File: config.mk
export PLATFORM = asap7
export DESIGN_NAME = mips_run_monitor
export DESIGN_NICKNAME = d
export VERILOG_FILES = /design/src/rtl/mips_run_pkg.sv /design/src/rtl/mips_run_monitor_sat_counter.sv /design/src/rtl/mips_run_monitor.sv
export SDC_FILE = /design/constraint.sdc
export NUM_CORES = 1
export LEC_CHECK = 0
export ABC_CLOCK_PERIOD_IN_PS = 598
export BUFFER_PORTS_ARGS = -buffer_cell BUFx4_ASAP7_75t_R
export CORE_MARGIN = 1.5
export CORE_UTILIZATION = 50
export CORNER = TC
export CTS_CLUSTER_SIZE = 40
export DETAILED_ROUTE_END_ITERATION = 8
export PLACE_DENSITY_LB_ADDON = 0.12
export SETUP_SLACK_MARGIN = 50.0
export SYNTH_ARGS = -nofsm -noshare
export SYNTH_HDL_FRONTEND = slang
export SYNTH_SLANG_ARGS = --single-unit
File: constraint.sdc
# times in ps, capacitances in fF
create_clock -name clk -period 598 [get_ports clk]
set_input_delay 29.9 -clock clk [delete_from_list [all_inputs] [get_ports clk]]
set_output_delay 29.9 -clock clk [all_outputs]
set_load 1 [all_outputs]
File: src/rtl/mips_run_pkg.sv
// mips_run_pkg
//   Shared types and default constants for the MIPS run monitor.
//   - run_state_t : run controller states (IDLE, HOLD, ARM, RUN, DONE)
//   - DEF_*       : default parameter values for the monitor
package mips_run_pkg;

  typedef enum logic [2:0] {
    IDLE = 3'd0,
    HOLD = 3'd1,
    ARM  = 3'd2,
    RUN  = 3'd3,
    DONE = 3'd4
  } run_state_t;

  localparam int DEF_RESET_CYCLES   = 1;
  localparam int DEF_TIMEOUT_CYCLES = 10000;
  localparam int DEF_CNT_W          = 32;

endpackage

File: src/rtl/mips_run_monitor_sat_counter.sv
// sat_counter
//   Up-counter that sticks at its all-ones value instead of wrapping.
//   Ports:
//     clk   - clock, rising edge
//     rst_n - asynchronous active-low reset, clears the count
//     clr   - synchronous clear (priority over inc)
//     inc   - advance by one when not already saturated
//     count - current value, CNT_W bits
module sat_counter
  import mips_run_pkg::*;
#(
  parameter int CNT_W = DEF_CNT_W
) (
  input  logic             clk,
  input  logic             rst_n,
  input  logic             clr,
  input  logic             inc,
  output logic [CNT_W-1:0] count
);

  localparam logic [CNT_W-1:0] CNT_MAX = '1;
  localparam logic [CNT_W-1:0] CNT_ONE = {{(CNT_W-1){1'b0}}, 1'b1};

  always_ff @(posedge clk or negedge rst_n) begin
    if (!rst_n) begin
      count <= '0;
    end else if (clr) begin
      count <= '0;
    end else if (inc && (count != CNT_MAX)) begin
      count <= count + CNT_ONE;
    end
  end

endmodule

File: src/rtl/mips_run_monitor.sv
// mips_run_monitor
//   Run controller / monitor for mips_cpu_harvard. Holds the CPU in reset
//   for RESET_CYCLES after a start pulse, checks the CPU comes up active,
//   then counts active cycles and data-port strobes until the CPU halts
//   (active drops) or TIMEOUT_CYCLES active cycles elapse. register_v0 is
//   captured on the terminating edge.
//   Ports:
//     clk             - clock, rising edge
//     reset           - asynchronous active-low reset of the monitor
//     start           - one-cycle pulse, begins a run from IDLE or DONE
//     cpu_reset       - registered active-high reset to the CPU
//     cpu_active      - CPU active output
//     cpu_register_v0 - CPU register_v0 output
//     cpu_data_read   - CPU data read strobe
//     cpu_data_write  - CPU data write strobe
//     busy            - run in progress (HOLD, ARM, RUN)
//     done            - run finished, held until the next start
//     timeout         - run aborted after TIMEOUT_CYCLES active cycles
//     no_start_err    - CPU was not active on the first un-reset cycle
//     rw_conflict     - read and write strobes seen together during RUN
//     v0_result       - register_v0 captured when the run ended
//     cycle_count     - RUN cycles with cpu_active high
//     read_count      - RUN cycles with cpu_data_read high
//     write_count     - RUN cycles with cpu_data_write high
module mips_run_monitor
  import mips_run_pkg::*;
#(
  parameter int RESET_CYCLES   = DEF_RESET_CYCLES,
  parameter int TIMEOUT_CYCLES = DEF_TIMEOUT_CYCLES,
  parameter int CNT_W          = DEF_CNT_W
) (
  input  logic             clk,
  input  logic             reset,
  input  logic             start,
  output logic             cpu_reset,
  input  logic             cpu_active,
  input  logic [31:0]      cpu_register_v0,
  input  logic             cpu_data_read,
  input  logic             cpu_data_write,
  output logic             busy,
  output logic             done,
  output logic             timeout,
  output logic             no_start_err,
  output logic             rw_conflict,
  output logic [31:0]      v0_result,
  output logic [CNT_W-1:0] cycle_count,
  output logic [CNT_W-1:0] read_count,
  output logic [CNT_W-1:0] write_count
);

  localparam int HOLD_W = (RESET_CYCLES > 1) ? $clog2(RESET_CYCLES) : 1;
  localparam logic [HOLD_W-1:0] HOLD_INIT = HOLD_W'(RESET_CYCLES - 1);
  localparam logic [HOLD_W-1:0] HOLD_ONE  = {{(HOLD_W-1){1'b0}}, 1'b1};
  // The timeout fires on the active cycle that takes cycle_count to
  // TIMEOUT_CYCLES, i.e. when the pre-increment value is TIMEOUT_CYCLES-1.
  // Compared at 64 bits so any CNT_W / TIMEOUT_CYCLES combination is exact.
  localparam logic [63:0] TO_LAST = 64'(TIMEOUT_CYCLES) - 64'd1;

  run_state_t        state_q, state_d;
  logic [HOLD_W-1:0] hold_q, hold_d;
  logic              cpu_reset_q;

  logic cnt_clr;
  logic run_cnt;
  logic cap_v0;
  logic set_to;
  logic set_nse;
  logic at_limit;

  assign at_limit = (64'(cycle_count) >= TO_LAST);

  // ---- next-state / control decode
  always_comb begin
    state_d = state_q;
    hold_d  = hold_q;
    cnt_clr = 1'b0;
    run_cnt = 1'b0;
    cap_v0  = 1'b0;
    set_to  = 1'b0;
    set_nse = 1'b0;
    case (state_q)
      IDLE, DONE: begin
        if (start) begin
          state_d = HOLD;
          hold_d  = HOLD_INIT;
          cnt_clr = 1'b1;
        end
      end
      HOLD: begin
        if (hold_q == '0) begin
          state_d = ARM;
        end else begin
          hold_d = hold_q - HOLD_ONE;
        end
      end
      ARM: begin
        if (cpu_active) begin
          state_d = RUN;
        end else begin
          set_nse = 1'b1;
          state_d = DONE;
        end
      end
      RUN: begin
        if (!cpu_active) begin
          // Halt: strobes on this cycle are not counted.
          cap_v0  = 1'b1;
          state_d = DONE;
        end else begin
          run_cnt = 1'b1;
          if (at_limit) begin
            set_to  = 1'b1;
            cap_v0  = 1'b1;
            state_d = DONE;
          end
        end
      end
      default: state_d = IDLE;
    endcase
  end

  // ---- control registers
  always_ff @(posedge clk or negedge reset) begin
    if (!reset) begin
      state_q     <= IDLE;
      hold_q      <= '0;
      cpu_reset_q <= 1'b1;
    end else begin
      state_q     <= state_d;
      hold_q      <= hold_d;
      // Decoded from the next state so the CPU reset is a clean flop output.
      cpu_reset_q <= !((state_d == ARM) || (state_d == RUN));
    end
  end

  // ---- result flags and captured register
  always_ff @(posedge clk or negedge reset) begin
    if (!reset) begin
      timeout      <= 1'b0;
      no_start_err <= 1'b0;
      rw_conflict  <= 1'b0;
      v0_result    <= '0;
    end else if (cnt_clr) begin
      timeout      <= 1'b0;
      no_start_err <= 1'b0;
      rw_conflict  <= 1'b0;
      v0_result    <= '0;
    end else begin
      if (set_to) begin
        timeout <= 1'b1;
      end
      if (set_nse) begin
        no_start_err <= 1'b1;
      end
      if (run_cnt && cpu_data_read && cpu_data_write) begin
        rw_conflict <= 1'b1;
      end
      if (cap_v0) begin
        v0_result <= cpu_register_v0;
      end
    end
  end

  // ---- activity counters
  sat_counter #(.CNT_W(CNT_W)) u_cycle_cnt (
    .clk   (clk),
    .rst_n (reset),
    .clr   (cnt_clr),
    .inc   (run_cnt),
    .count (cycle_count)
  );

  sat_counter #(.CNT_W(CNT_W)) u_read_cnt (
    .clk   (clk),
    .rst_n (reset),
    .clr   (cnt_clr),
    .inc   (run_cnt && cpu_data_read),
    .count (read_count)
  );

  sat_counter #(.CNT_W(CNT_W)) u_write_cnt (
    .clk   (clk),
    .rst_n (reset),
    .clr   (cnt_clr),
    .inc   (run_cnt && cpu_data_write),
    .count (write_count)
  );

  assign cpu_reset = cpu_reset_q;
  assign busy      = (state_q == HOLD) || (state_q == ARM) || (state_q == RUN);
  assign done      = (state_q == DONE);

endmodule

# Yosys cells after proc, flatten, opt, wreduce, memory -nomap -nowiden
# Cells that the tools add are included.
dict set report totals {
  reg_bits 136
  output_inout_bits 134
}
dict set report op_classes {
  addsub 4
  order_cmp 1
  eq_ne 10
  n_mux 34
  n_reduce_logical 21
}
# cell count
set op_table {}
lappend op_table {{$mux W32} 8}
lappend op_table {{$add A32 B1 Y32 const B} 3}
lappend op_table {{$ne A32 B32 Y1 const B} 3}
lappend op_table {{$ge A32 B14 Y1 const B} 1}
lappend op_table {{$mux W1} 19}
lappend op_table {{$reduce_bool A2 Y1} 8}
lappend op_table {{$mux W3} 5}
lappend op_table {{$eq A3 B2 Y1 const B} 4}
lappend op_table {{$pmux W3 S4} 1}
lappend op_table {{$logic_and A1 B1 Y1} 6}
lappend op_table {{$eq A3 B1 Y1 const B} 1}
lappend op_table {{$eq A3 B3 Y1 const B} 1}
lappend op_table {{$logic_not A3 Y1} 1}
lappend op_table {{$logic_or A1 B1 Y1} 3}
lappend op_table {{$ne A2 B2 Y1 const B} 1}
lappend op_table {{$pmux W1 S2} 1}
lappend op_table {{$reduce_and A2 Y1} 1}
lappend op_table {{$reduce_or A2 Y1} 1}
lappend op_table {{$logic_not A1 Y1} 1}
lappend op_table {{$sub A1 B1 Y1 const B} 1}

# Logic depth before layout (Yosys ltp)
# Gate-level depths: netlist of run 1.
dict set report depth {
  word_depth 7
  ltp_mapped 8
  ltp_nobuf 5
}

# By module
# From an unflattened synthesis of run 1, not the netlist that was laid out.
dict set report unflattened {
  cells_unflattened 819
  area_unflattened_um2 115.649
}
# module instances cells_per_inst area_per_inst_um2 seq_area_each_um2
set by_module_without_submodules {}
lappend by_module_without_submodules {sat_counter 3 218 29.816 12.131}
lappend by_module_without_submodules {mips_run_monitor 1 165 26.200 14.784}

# Worst setup path after synthesis of run 1
# OpenSTA, ideal clock, no wires.
dict set report synth_path {
  kind {register to register}
  from {register u_read_cnt.count[2]}
  to {register u_read_cnt.count[17]}
  setup_ps 26.2
  t_arrival_ps 318.7
  t_required_ps 571.8
  path_slack_ps 253.1
  path_stages_with_launch 9
  n_path_buf 3
  cell_sequence {DFFASRHQNx1 -> OR5x1 -> BUFx3 -> OR4x1 -> BUFx6f -> OA31x2 -> BUFx6f -> AO21x1 -> AOI21x1}
}
dict set report synth_between {
  elab_chain_len 3
}
# item line_no
set synth_rtl {}
lappend synth_rtl {{from (decl)} mips_run_monitor_sat_counter.sv:18} ;# output logic [CNT_W-1:0] count
lappend synth_rtl {{from (signal assigned)} mips_run_monitor_sat_counter.sv:30} ;# count <= count + CNT_ONE;
lappend synth_rtl {{$add A32 B1 Y32 or $ne A32 B32 Y1 (tied branches)} {mips_run_monitor_sat_counter.sv:30, mips_run_monitor_sat_counter.sv:29}}
lappend synth_rtl {{$mux W32 or $logic_and A1 B1 Y1 (tied branches)} mips_run_monitor_sat_counter.sv:29} ;# end else if (inc && (count != CNT_MAX)) begin
lappend synth_rtl {{$mux W32 or $reduce_bool A2 Y1 (tied branches)} -}
# Parallel ways exist; a longest one is shown, timed or not. The select of a mux whose other input is x is not followed.
# A chain may end at the register's enable or synchronous reset.

# Final worst setup path of run 1
dict set report layout_path {
  from {register u_write_cnt.count[0]}
  to {register u_write_cnt.count[4]}
}
dict set report layout_between {
  elab_chain_len 3
}
# item line_no
set layout_rtl {}
lappend layout_rtl {{from (decl)} mips_run_monitor_sat_counter.sv:18}
lappend layout_rtl {{from (signal assigned)} mips_run_monitor_sat_counter.sv:30}
lappend layout_rtl {{$add A32 B1 Y32 or $ne A32 B32 Y1 (tied branches)} {mips_run_monitor_sat_counter.sv:30, mips_run_monitor_sat_counter.sv:29}}
lappend layout_rtl {{$mux W32 or $logic_and A1 B1 Y1 (tied branches)} mips_run_monitor_sat_counter.sv:29}
lappend layout_rtl {{$mux W32 or $reduce_bool A2 Y1 (tied branches)} -}
# Parallel ways exist; a longest one is shown, timed or not. The select of a mux whose other input is x is not followed.

==> run_results.csv, run 1 <==
group,metric,value,unit
clocking,clk_pin_slew,18,ps
hold_path,hp-class,"input pin to async pin",
clocking,root_buffer,"BUFx4",
logic_synthesis,ys_top_cells_by_area,"DFFASRHQNx1 (43%), AOI211x1 (5.7%), AOI21x1 (5.5%)",
logic_synthesis,synth_top_area_share,42.82,%
drt,totalWireLength,2847,um
timing,slew_headroom,17.16,%
logic_synthesis,yosys_warnings,1,
clocking,cts_resized,0,
drt,num_vias,9604,
cells_and_area,layoutNonFillerInstCount,1334,
drt,ant_nets,0,
power_and_ir_drop,switching_share,36.19,%
clocking,clk_latency,85,ps
placement,hpwl,1968,um
placement,dp_slack,161.6,ps
power_and_ir_drop,pwr_density_cell,4821,nW/um2
setup_path,cp.arrival,510,ps
cells_and_area,nNetsFinal,1247,
clocking,max-clock-path-buffers,2,
cells_and_area,syn_to_final_growth,27.46,%
outcome,violations,"negative hold slack",
outcome,status,"finished, violations left",
die,start_util,51.18,%
logic_synthesis,ys_ff_latch,135,
logic_synthesis,ys_seq_area_share,42.82,%
die,dieArea,340.8,um2
logic_synthesis,post_synth_num_cell_types,35,
drt,viasPerCell,7.199,
timing,layout_setup_ws,151.7,ps
setup_path,path_class,"flop to flop",
cells_and_area,n_fill_cell,1272,
clocking,htreeDepth,4,
global_route,grt_usage,10.11,%
timing,fin_tns_setup,0,ps
cells_and_area,drive_gt1_share,32.82,%
power_and_ir_drop,p_int,0.4685,mW
logic_synthesis,syn-mean-instance-area,0.1383,um2
power_and_ir_drop,p_sw,0.2658,mW
global_route,grt_pass1_wl,4561,um
timing,fmax,2240,MHz
timing,final-setup-viol-count,0,
setup_path,start_kind,"flop",
power_and_ir_drop,pwr-share-seq,31.5,%
cells_and_area,diodes,0,
drt,drtPass1Iterations,6,
logic_synthesis,yosys.area.top_type,"DFFASRHQNx1",
clocking,cts_buffers,17,
placement,placed_cells,1233,
power_and_ir_drop,ir_worst_vdd,2119,uV
global_route,grt_pass1_vias,8778,
placement,routabilityCongestion,0.5638,
timing,fin_skew,6.753,ps
timing,drv_slew,0,
die,rows,56,
die,io-pin-count,172,
drt,drc_errors,0,
timing,period_needed,446.3,ps
global_route,overflow,0,
die,core_area,233.5,um2
power_and_ir_drop,p_clk_share,35.7,%
cells_and_area,seq_area,51.18,um2
cells_and_area,multi_input_area,57.31,um2
timing,holdWs,-1.123,ps
power_and_ir_drop,leakage,126.2,nW
logic_synthesis,synth_area,119.5,um2
logic_synthesis,netlist_instances,864,
die,die_x,18.46,um
setup_path,worstPathMaxFanout,29,
clocking,cts_tree,"built",
logic_synthesis,synth-async-reset-ratio,100.0,%
setup_path,endpoint_kind,"flop",
global_route,grt_max_degree,91,
timing,post-route-period-util,74.64,%
timing,rsz0062_at_grt,"false",
timing,hold_viol_final,1,
logic_synthesis,ys.flop_type,"DFFASRHQNx1",
flow_run,max_cap_viol_count,0,
timing,worst_pin_slew,265.1,ps
setup_path,cp_data_required_time,661,ps
power_and_ir_drop,pwr-share-comb,32.8,%
drt,post_drt_wl_per_cell,2.134,um
clocking,clock_sinks,135,
die,die_h,18.46,um
placement,numPortBuffers,171,
drt,drtIter0Drc,270,
## power by group through the flow
stage                     clock (mW)  combinational (mW)  sequential, mW
after floorplan                    0               0.172           0.226
after global placement             0               0.233           0.234
after detailed placement           0               0.234           0.235
after CTS                      0.265               0.242           0.231
after global routing           0.273               0.255           0.234
final                          0.262               0.241           0.231
## cell usage in the layout, fill, tap and decap left out, types with 4 or more instances in the layout
cell type and n:
AND2x2 9, AND3x1 43, AND4x1 14, AND5x1 11, AO21x1 43, AOI211x1 39, AOI21x1 56, BUFx10 18
BUFx2 72, BUFx3 5, BUFx4 172, DFFASRHQNx1 135, INVx1 145, INVx5 4, NAND2x1 17, NOR2x1 38
NOR3x1 12, OA211x2 25, OA21x2 23, OA31x2 4, OAI21x1 19, OR2x2 51, OR3x1 44, OR4x1 40
OR5x1 20, TIEHIx1 135
## path summary, 6_finish.rpt
path	from	endpoint	slack (ps)	cells after the start
max	u_write_cnt.count[0]	u_write_cnt.count[4]	152	6
min	reset	u_read_cnt.count[30]	-1	3
max reg2reg	u_write_cnt.count[0]	u_write_cnt.count[4]	152	6
min reg2reg	u_read_cnt.count[8]	u_read_cnt.count[8]	62	1
max in group asynchronous	reset	cpu_reset	407	4
min in group clk	start	state_q[2]	4	4
## flip-flops by register name (all words and copies together), names as in the netlist, 3 cells and up
name	cells
v0_result	32
u_write_cnt.count	32
u_cycle_cnt.count	32
u_read_cnt.count	32
state_q	3
## synth_stat cells (23+ instances only)
cell         count
OR2x2           51
INVx1          145
OA21x2          23
NOR2x1          38
AND3x1          43
OR4x1           40
OR3x1           44
BUFx2           39
AOI211x1        39
OA211x2         25
AOI21x1         56
AO21x1          44
DFFASRHQNx1    135
## timing repair
| item | 4_1_cts | 5_1_grt |
|---|---|---|
| hold endpoints to repair | 116 | 12 |
| setup endpoints to repair | 0 | 0 |
| setup buffers | 0 | 0 |
| hold buffers | 68 | 1 |
## final cells by class
cell class	count	area share, %
inverters	145	4.163
clock inverters	9	0.5264
tie cells	135	3.876
flip-flops and latches	135	33.59
well taps	112	2.144
multi-input cells	527	37.62
repair buffers	248	15.33
clock buffers	23	2.737
## cell families after synthesis
kind of cell    count (synthesis)  share of synthesized area (%)
compound gates                224                          23.44
buf+inv                       201                          9.198
flops                         135                          42.82
simple gates                  303                          24.51
other cells                     1                        0.03660
## worst max-delay path: stages, from the launching register on
cell and delay [ps]:
DFFASRHQNx1 81, OR4x1 70, OR4x1 76, OAI21x1 60, BUFx3 58, AND2x2 36
AO221x1 28
## through the flow
| stage | hold WS [ps] | total power, mW | instance area (um2) | utilization, % |
|---|---|---|---|---|
| 2_1_floorplan | 3.232 | 0.3975 | 125.4 | - |
| 3_3_place_gp | 61.73 | 0.4673 | 142.3 | 60.95 |
| 3_5_place_dp | 62.48 | 0.4692 | 142.3 | 60.95 |
| 4_1_cts | 1.563 | 0.7382 | 152.3 | 65.20 |
| 5_1_grt | 1.509 | 0.7619 | 152.3 | 65.23 |
| 6_report | -1.123 | 0.7344 | 152.3 | 65.23 |
## routing by layer
layer	vias up	routed length [um]	GRT usage [%]
M1	3577	-	-
M3	644	1365	19.46
M6	0	0	0
M2	5273	1079	24.39
M5	0	94	2.470
M4	110	308	3.388
M7	-	0	0
Power figures use the tool's default switching activity.
==> inputs of run 2 (changes only) <==
ABC_CLOCK_PERIOD_IN_PS = 430   (was 598)
clock period = 430 ps   (was 598 ps; I/O delays follow)
==> run 2 against run 1 <==
Effect of this change: the flow now finishes without violations; register-to-register slack worse by 100 ps; non-clock buffer count up 42; count of clock-buffer cells in the layout stayed put; largest cell class unchanged; largest power group unchanged; highest routed layer unchanged.
==> run_results.csv, run 2 (synthesis gave the netlist of run 1 again) <==
group,metric,value,unit
outcome,status,"finished, final reports clean",
clocking,cts_buffers,17,
drt,viasPerCell,7.153,
clocking,cts_tree,"built",
placement,placed_cells,1246,
drt,drtPass1Iterations,4,
cells_and_area,syn_to_final_growth,30.57,%
cells_and_area,mostFrequentLayoutCells,"BUFx4 (172), INVx1 (145), DFFASRHQNx1 (135), TIEHIx1 (135), BUFx2 (97)",
timing,slew_headroom,42.39,%
die,rows,56,
cells_and_area,diodes,0,
power_and_ir_drop,leakage,132.8,nW
cells_and_area,drive_gt1_share,35.28,%
placement,hpwl,2018,um
drt,totalWireLength,2882,um
setup_path,regToRegSetupSlack,52,ps
global_route,grt_pass1_wl,4620,um
timing,post-route-period-util,87.97,%
hold_path,worstHoldStart,"cpu_register_v0[4]",
setup_path,start_kind,"flop",
global_route,overflow,0,
drt,drc_errors,0,
global_route,grt_usage,10.20,%
clocking,root_buffer,"BUFx4",
timing,fin_tns_setup,0,ps
hold_path,hp-class,"input pin to flop",
die,die_h,18.46,um
setup_path,cp.arrival,439,ps
timing,drv_slew,0,
die,start_util,51.18,%
power_and_ir_drop,pwr_density_cell,6707,nW/um2
drt,drtIter0Drc,194,
placement,numPortBuffers,171,
cells_and_area,layoutNonFillerInstCount,1376,
setup_path,slowest_delay,78,ps
timing,layout_setup_ws,51.75,ps
timing,hold_viol_final,0,
setup_path,worstPathMaxFanout,27,
setup_path,cp_cell_sequence,"OR5x1 -> OR4x1 -> OA31x2 -> AO33x2 -> AOI21x1",
drt,m2_length,1110,um
clocking,htreeDepth,4,
drt,post_drt_wl_per_cell,2.094,um
setup_path,rr_endpoint,"u_read_cnt.count[9]",
drt,wl_m4,309,um
cells_and_area,layout_commonest_cell,"BUFx4",
placement,routabilityCongestion,0.5505,
clocking,max-clock-path-buffers,2,
timing,rsz0062_at_grt,"true",
setup_path,worst-path-buf-inv,0,
clocking,clock_sinks,135,
timing,worst_pin_slew,184.4,ps
cells_and_area,finish.utilization,66.83,%
hold_path,hold_end,"v0_result[4]",
die,core_area,233.5,um2
die,io-pin-count,172,
die,die_x,18.46,um
timing,fin_skew,6.068,ps
setup_path,cp_data_required_time,491,ps
drt,ant_nets,0,
die,dieArea,340.8,um2
setup_path,critPathSlowestCell,"DFFASRHQNx1",
timing,period_needed,378.3,ps
setup_path,path_class,"flop to flop",
global_route,grt_pass1_vias,8924,
timing,final-setup-viol-count,0,
setup_path,cp_top_family,"compound AO/OA/AOI/OAI gates",
cells_and_area,nNetsFinal,1289,
placement,dp_slack,35.53,ps
drt,dr_wl_m3,1369,um
timing,fmax,2644,MHz
drt,num_vias,9843,
global_route,grt_max_degree,58,
flow_run,max_cap_viol_count,0,
clocking,clk_latency,84,ps
power_and_ir_drop,ir_worst_vdd,4115,uV
hold_path,hold_depth,5,
setup_path,endpoint_kind,"flop",
timing,holdWs,1.921,ps
setup_path,reg2reg_depth,5,
clocking,clk_pin_slew,15,ps
setup_path,reg2reg_from,"u_read_cnt.count[0]",
run 2: per-stage QoR:
stage,total power [mW],area [um2]
2_1_floorplan,0.5528,125.4
3_3_place_gp,0.6599,143.7
3_5_place_dp,0.6630,143.7
4_1_cts,1.050,155.7
5_1_grt,1.084,156.1
6_report,1.047,156.1
run 2: tightest hold or removal path: stages:
cell and delay [ps]:
BUFx2 15, BUFx4 24, BUFx2 18, AOI211x1 10
AOI21x1 9
run 2: what timing repair did:
item	CTS	global route
hold buffers	91	5
hold endpoints to repair	76	5
pin swaps	1	0
setup buffers	2	0
setup endpoints to repair	21	9
cloned	0	0
resized for setup	2	1
run 2: how the worst max path moves through the flow:
stage                                      from               endpoint  slack, ps  depth (start not counted)
after floorplan             u_read_cnt.count[2]   u_read_cnt.count[17]         85                          8
after global placement    u_cycle_cnt.count[28]  u_cycle_cnt.count[16]         41                          6
after detailed placement  u_cycle_cnt.count[28]  u_cycle_cnt.count[16]         36                          6
after CTS                   u_read_cnt.count[0]    u_read_cnt.count[9]         53                          5
after global routing        u_read_cnt.count[0]    u_read_cnt.count[9]         41                          5
final                       u_read_cnt.count[0]    u_read_cnt.count[9]         52                          5
run 2: final cells by class:
| class | count | area, um2 |
|---|---|---|
| Clock buffer | 23 | 4.345 |
| Clock inverter | 9 | 0.7873 |
| Fill cell | 1231 | 77.46 |
| Inverter | 145 | 6.342 |
| Multi-Input combinational cell | 527 | 57.36 |
| Sequential cell | 135 | 51.18 |
| Tap cell | 112 | 3.266 |
| Tie cell | 135 | 5.905 |
| Timing Repair Buffer | 290 | 26.87 |
run 2: routing by layer:
layer	vias up	share of wire, %	global-route usage (%)
M7	-	0	0
M6	0	0	0
M5	0	3.2	2.365
M4	114	11	3.093
M3	672	48	19.61
M2	5396	39	25.04
M1	3661	-	-
run 2: report_power, final:
part | internal (mW) | leakage, nW | switching (mW)
registers | 0.288 | 19.6 | 0.0280
clock network | 0.215 | 7.28 | 0.156
logic | 0.170 | 106 | 0.190
total | 0.673 | 133 | 0.373
